File: config.mk
export PLATFORM = asap7
export DESIGN_NAME = fpdiv
export DESIGN_NICKNAME = d
export VERILOG_FILES = /design/src/rtl/fpdiv_pkg.sv /design/src/rtl/mant_divider.sv /design/src/rtl/fpdiv.sv
export SDC_FILE = /design/constraint.sdc
export NUM_CORES = 1
export LEC_CHECK = 0
export BUFFER_PORTS_ARGS = -buffer_cell BUFx4_ASAP7_75t_R
export CAP_MARGIN = 20
export CORE_MARGIN = 2
export CORE_UTILIZATION = 62
export CORNER = TC
export DETAILED_ROUTE_END_ITERATION = 12
export PLACE_DENSITY = 0.83
export SLEW_MARGIN = 10
export SYNTH_ARGS = -nofsm -noshare
export SYNTH_HDL_FRONTEND = slang
export SYNTH_SLANG_ARGS = --single-unit
File: constraint.sdc
# times in ps, capacitances in fF
create_clock -name CLK -period 707 [get_ports CLK]
set_input_delay 141.4 -clock CLK [delete_from_list [all_inputs] [get_ports CLK]]
set_output_delay 141.4 -clock CLK [all_outputs]
set_load 1 [all_outputs]
File: src/rtl/fpdiv_pkg.sv
// fpdiv_pkg: half-precision field constants, divider FSM states and a leading-zero counter
package fpdiv_pkg;
   localparam int EXP_W = 5;
   localparam int FRAC_W = 10;
   localparam int BIAS = 15;
   localparam int EXP_MAX = 31;
   localparam logic [9:0] SAT_FRAC = 10'h3FF;
   localparam int DIV_ITERS = 14;
   typedef enum logic [2:0] {IDLE, PRENORM, DIVIDE, ROUND, DONE} state_t;
   function automatic logic [3:0] lzc11(input logic [10:0] m);
      logic [3:0] n;
      n = 4'd11;
      for (int i = 0; i < 11; i++) if (m[i]) n = 4'(10 - i);
      return n;
   endfunction
endpackage

File: src/rtl/mant_divider.sv
// mant_divider: restoring mantissa divider, one quotient bit per step, MSB first
module mant_divider (
   input  logic        CLK,
   input  logic        RST,
   input  logic        load,
   input  logic        step,
   input  logic [10:0] d_in,
   input  logic [10:0] r_in,
   output logic [13:0] q,
   output logic [11:0] rem
);
   logic [10:0] r_d;
   logic        w_ge;
   logic [10:0] w_diff;
   assign w_ge = rem >= {1'b0, r_d};
   // both the difference and the unrestored remainder are below d, so 11 bits suffice
   assign w_diff = w_ge ? 11'(rem - {1'b0, r_d}) : rem[10:0];
   always_ff @(posedge CLK) begin
      if (RST) begin
         q <= '0;
         rem <= '0;
         r_d <= '0;
      end else if (load) begin
         q <= '0;
         rem <= {1'b0, r_in};
         r_d <= d_in;
      end else if (step) begin
         q <= {q[12:0], w_ge};
         rem <= {w_diff, 1'b0};
      end
   end
endmodule

File: src/rtl/fpdiv.sv
// fpdiv: iterative half-precision divider out = a / b with valid/ready handshakes
module fpdiv
   import fpdiv_pkg::*;
(
   input  logic        CLK,
   input  logic        RST,
   input  logic        in_valid,
   output logic        in_ready,
   input  logic [15:0] a,
   input  logic [15:0] b,
   output logic        out_valid,
   input  logic        out_ready,
   output logic [15:0] out,
   output logic        overflow,
   output logic        sub,
   output logic        div_zero
);
   state_t r_state, w_next;
   logic [EXP_W+FRAC_W:0] r_a, r_b;
   logic signed [7:0] r_e;
   logic [3:0] r_cnt;
   logic w_load, w_step;
   logic [13:0] w_q;
   logic [11:0] w_rem;
   logic [EXP_W-1:0] w_ea, w_eb;
   logic [FRAC_W:0] w_ma, w_mb, w_man, w_mbn;
   logic [3:0] w_lza, w_lzb;
   logic signed [7:0] w_e_pre, w_e1;
   logic [FRAC_W-1:0] w_frac0;
   logic w_g0, w_r0, w_s0, w_den, w_lost, w_s, w_rnd, w_sign;
   logic [7:0] w_sh, w_exp0, w_exp_f;
   logic [12:0] w_mant;
   logic [11:0] w_shifted, w_m;
   logic [17:0] w_sum;
   logic w_a_inf, w_b_inf, w_a_zero, w_b_zero, w_sat, w_dz;
   logic [15:0] w_res;
   assign in_ready = r_state == IDLE;
   assign out_valid = r_state == DONE;
   assign w_sign = r_a[15] ^ r_b[15];
   assign w_ea = r_a[14:10] == '0 ? 5'd1 : r_a[14:10];
   assign w_eb = r_b[14:10] == '0 ? 5'd1 : r_b[14:10];
   assign w_ma = {r_a[14:10] != '0, r_a[FRAC_W-1:0]};
   assign w_mb = {r_b[14:10] != '0, r_b[FRAC_W-1:0]};
   assign w_lza = lzc11(w_ma);
   assign w_lzb = lzc11(w_mb);
   assign w_man = w_ma << w_lza;
   assign w_mbn = w_mb << w_lzb;
   assign w_e_pre = {3'b0, w_ea} - {4'b0, w_lza} - {3'b0, w_eb} + {4'b0, w_lzb} + 8'(BIAS);
   mant_divider u_div (
      .CLK(CLK), .RST(RST), .load(w_load), .step(w_step),
      .d_in(w_mbn), .r_in(w_man), .q(w_q), .rem(w_rem)
   );
   // quotient lies in (0.5, 2): q[13] tells whether it needs one more left shift
   assign w_e1 = w_q[13] ? r_e : r_e - 8'sd1;
   assign w_frac0 = w_q[13] ? w_q[12:3] : w_q[11:2];
   assign w_g0 = w_q[13] ? w_q[2] : w_q[1];
   assign w_r0 = w_q[13] ? w_q[1] : w_q[0];
   assign w_s0 = (w_q[13] & w_q[0]) | (|w_rem);
   assign w_den = w_e1 < 8'sd1;
   assign w_sh = 8'(8'sd1 - w_e1);
   assign w_mant = {1'b1, w_frac0, w_g0, w_r0};
   assign w_shifted = 12'(w_mant >> w_sh);
   assign w_lost = |(w_mant & ~(13'h1FFF << w_sh));
   assign w_m = w_den ? w_shifted : w_mant[11:0];
   assign w_s = w_s0 | (w_den & w_lost);
   assign w_exp0 = w_den ? 8'd0 : w_e1;
   assign w_rnd = w_m[1] & (w_m[0] | w_s);
   // a carry out of the fraction ripples straight into the exponent field
   assign w_sum = {w_exp0, w_m[11:2]} + 18'(w_rnd);
   assign w_exp_f = w_sum[17:10];
   assign w_a_inf = r_a[14:10] == 5'(EXP_MAX);
   assign w_b_inf = r_b[14:10] == 5'(EXP_MAX);
   assign w_a_zero = r_a[14:0] == '0;
   assign w_b_zero = r_b[14:0] == '0;
   assign w_sat = w_a_inf | w_b_inf | w_b_zero | (w_exp_f >= 8'(EXP_MAX));
   assign w_dz = w_b_zero & ~w_a_inf & ~w_b_inf;
   assign w_res = w_sat ? {w_sign, 5'(EXP_MAX), SAT_FRAC} :
                  w_a_zero ? {w_sign, 15'b0} : {w_sign, w_sum[14:0]};
   always_comb begin
      w_next = r_state;
      w_load = 1'b0;
      w_step = 1'b0;
      case (r_state)
         IDLE:    w_next = in_valid ? PRENORM : IDLE;
         PRENORM: begin
            w_load = 1'b1;
            w_next = DIVIDE;
         end
         DIVIDE:  begin
            w_step = 1'b1;
            w_next = r_cnt == 4'(DIV_ITERS - 1) ? ROUND : DIVIDE;
         end
         ROUND:   w_next = DONE;
         DONE:    w_next = out_ready ? IDLE : DONE;
         default: w_next = IDLE;
      endcase
   end
   always_ff @(posedge CLK) r_state <= RST ? IDLE : w_next;
   always_ff @(posedge CLK) begin
      if (RST) begin
         r_a <= '0;
         r_b <= '0;
         r_e <= '0;
         r_cnt <= '0;
         out <= '0;
         overflow <= 1'b0;
         sub <= 1'b0;
         div_zero <= 1'b0;
      end else begin
         if (r_state == IDLE && in_valid) begin
            r_a <= a;
            r_b <= b;
         end
         if (r_state == PRENORM) begin
            r_e <= w_e_pre;
            r_cnt <= '0;
         end
         if (r_state == DIVIDE) r_cnt <= r_cnt + 4'd1;
         if (r_state == ROUND) begin
            out <= w_res;
            overflow <= w_res[14:10] == 5'(EXP_MAX);
            sub <= w_res[14:10] == '0;
            div_zero <= w_dz;
         end
      end
   end
endmodule

==> out/metrics.sh <==
END_KIND='flip-flop'
WORST_SLEW_PIN_SLEW_PS=235
ROOT_BUFFER='BUFx4_ASAP7_75t_R'
SYN_AVG_CELL_AREA_UM2=0.121
CRITPATHSLOWESTCELL='DFFHQNx2_ASAP7_75t_R'
POST_SYNTHESIS_SEQUENTIAL_ELEMENT_COUNT=102
DRC_VIOLS=0
FINAL.PERIOD_UTILIZATION_PCT=85.1
INSERTION_DELAY_PS=69
DETAIL-ROUTE-ANTENNA-NETS=0
YS_SEQ_AREA_SHARE_PCT=24.0
GP_ROUTABILITY_CONGESTION=0.590
COMMONEST_CELLS_AFTER_ROUTING_FILL_AND_TAPS_ASIDE='DFFHQNx1_ASAP7_75t_R (101), OA211x2_ASAP7_75t_R (97), INVx1_ASAP7_75t_R (94)'
M4_ROUTED_WIRELENGTH_UM=322
MAXSLEWVIOLCOUNT=0
DETAIL_ROUTE.WL_PER_CELL_UM=2.27
DRT-VIAS-PER-INSTANCE=8.38
POST-ROUTE-CELL-AREA_UM2=130
MAX-VDD-IR-DROP_mV=1.86
YS_TYPES=49
TRACK_USAGE_PCT=9.35
SYNTH_TOP_CELL_BY_AREA='DFFHQNx1_ASAP7_75t_R'
CLK_TRANSITION_REPORTED_PATHS_PS=33
POST-CTS-SETUP-BUFFER-COUNT=0
CELLPOWERDENSITY_mW_PER_MM2=5710
DETAIL_ROUTE.WIRELENGTH.M2_UM=952
POST_CTS_RESIZED=0
MAPPEDNETLISTAREA_UM2=124
PLACEMENT_ROWS=51
WORST-ENDPOINT-ARRIVAL_PS=657
FINALHOLDWORSTSLACK_PS=60.9
YOSYS_WARNINGS=1
OUTCOME='complete, no violations'
WORST_CLOCK_SKEW_PS=6.26
CTS.SINK_COUNT=102
YS_DOMINANT_REG_CELL='DFFHQNx1_ASAP7_75t_R'
PIN_COUNT_OF_THE_BIGGEST_NET_ENTERING_GLOBAL_ROUTING=44
TOTALNEGATIVESETUPSLACK_PS=0
CLOCK_TREE.HTREE_LEVEL_COUNT=3
POSTSYNTHNETCOUNT=1066
PORT_BUFFERS=56
POWER_LEAKAGE_nW=116
NUMBER_OF_GLOBAL_ROUTE_VIAS_BEFORE_REPAIR=8343
WIRE_LENGTH_OF_THE_FIRST_GLOBAL_ROUTING_PASS_UM=4120
CRITICAL_PATH.MAX_FANOUT=43
GRT-OVFL-TOTAL=0
AREA_DELTA_SYNTH_FINAL_PCT=4.62
CHIPHEIGHT_UM=18.1
WORST_PATH_LARGEST_CELL_DELAY_PS=87
WORSTSETUPSTARTPOINTTYPE='flip-flop'
MIN_PATH_TYPE='flip-flop to flip-flop'
INITIAL_UTILIZATION_PCT=64.0
DIE_WIDTH_UM=18.1
FIN_CRIT_PS=602
FINISH.CELL_COUNT_WITHOUT_FILLERS=1137
CTS_MAX_PATH_BUFFERS=2
DRT_PASS_1_ITERS=7
FINALHOLDVIOLCOUNT=0
HPWLAFTERDP_UM=1980
DIE_AREA_UM2=329
ANTENNA_CELLS=0
SYNTHESIS.INSTANCES=1026
CRITPATHMOSTFREQUENTCELL='AND4x2_ASAP7_75t_R'
FINAL_CORE_UTILIZATION_PCT=67.0
DETAIL_ROUTE.ITER0.VIOLATIONS=266
FLOORPLAN.IO_PINS=57
CORE_OUTLINE_AREA_UM2=193
SETUP_VIOL=0
SYNTHDOMINANTCELLAREASHARE_PCT=24.0
M3_LENGTH_UM=1270
DRV.MAX_CAP_VIOLATION_COUNT=0
GRT_SETUP_UNREPAIRED='no'
TRITONCTS.NUM_BUFFERS=9
LAYOUT_COMMONEST_CELL='DFFHQNx1_ASAP7_75t_R'
TRITONCTS_CLOCK_TREE='built'
ASYNC_RESET_FF_SHARE_PCT=0
ROUTED_WIRELENGTH_UM=2580
TIMING.FMAX_MHz=1660
FINAL_NETS=1070
NUM_VIAS=9532
SYNTHTOPCELLSBYAREA='DFFHQNx1_ASAP7_75t_R (24%), OA211x2_ASAP7_75t_R (9.1%), NAND2x1_ASAP7_75t_R (6.4%)'
NUMPLACEDINSTANCES=1121
PLACE_AREA_UM2=127
CRIT_PATH_CELL_TRACE='BUFx3, XOR2x2, OA211x2, OR3x1, AND5x2, AO211x2, AND4x2, AND3x4, AND4x2, XOR2x1, AO31x2, OA31x2'
MAX-SLEW-MARGIN-REL_PCT=26.5
SETUP.WORST_PATH.CLASS='flip-flop to flip-flop'
REQUIRED_PS=762
SHARE_OF_FINAL_LAYOUT_STANDARD_CELLS_STRONGER_THAN_DRIVE_STRENGTH_1_PCT=39.2
CTS.HOLD.BUFFERS_ADDED=0
==> per-stage QoR <==
stage	total power, mW	worst slack, ps
detailed placement	0.630	117
global route	0.761	95.8
finish	0.739	105
global placement	0.627	123
floorplan	0.597	196
CTS	0.736	114
==> critical path: cells and delay by family, from the launching register on <==
kind	cells	cell delay (ps)
and+or+nand+nor	5	194
AOI/OAI and AO/OA	4	135
buffers and inverters	1	67
xor gates and xnor gates	2	94
DFF	1	87
==> sequential cells by signal, summed over array words and instances, names as in the netlist, 4 cells and up <==
signal and cells:
r_e 7, u_div.r_d 11, r_a 16, r_cnt 4
out 16, u_div.rem 12, u_div.q 14, r_b 16
==> final timing paths <==
kind                    start  endpoint  slack [ps]  depth (start not counted)
setup reg to reg  u_div.q[13]    out[4]         105                         12
hold reg to reg       out[10]   out[10]          61                          1
hold / removal        out[10]   out[10]          61                          1
setup / recovery  u_div.q[13]    out[4]         105                         12
==> layout make-up <==
type / count / area [um2]
Multi-Input combinational cell: 761 / 84.4
Fill cell: 1087 / 63.8
Sequential cell: 102 / 29.8
Timing Repair Buffer: 62 / 6.24
Inverter: 94 / 4.11
Tap cell: 102 / 2.97
Clock buffer: 14 / 1.82
Clock inverter: 2 / 0.219
==> cells in the mapped netlist (all sizes together), types with 16 or more instances <==
master and n:
AND2 61, DFFHQN 102, AOI21 16, OAI21 19, INV 94, AND3 35, NAND2 91, OR2 17
OA211 97, AND4 17, XNOR2 31, OA21 74, OR3 50, NOR2 31, BUF 69, AO21 85
==> kinds of logic after synthesis <==
family,share of synthesized area [%]
compound gates,36.5
xor+xnor,5.59
fa+ha+maj,0.872
buf+inv,7.81
flops,24.0
simple gates,25.2
==> routing by layer <==
layer	GRT usage (%)	part of all wire, %	vias to the layer above
M6	0	0	0
M2	21.5	37	5161
M4	2.78	12	46
M3	19.2	49	620
M5	1.71	1.4	0
M1	-	-	3705
M7	0	0	-
==> where the power goes <==
group | internal [mW] | switching (mW)
clock | 0.0503 | 0.0618
combinational | 0.202 | 0.209
sequential | 0.193 | 0.0229
(Power assumes the default switching activity.)
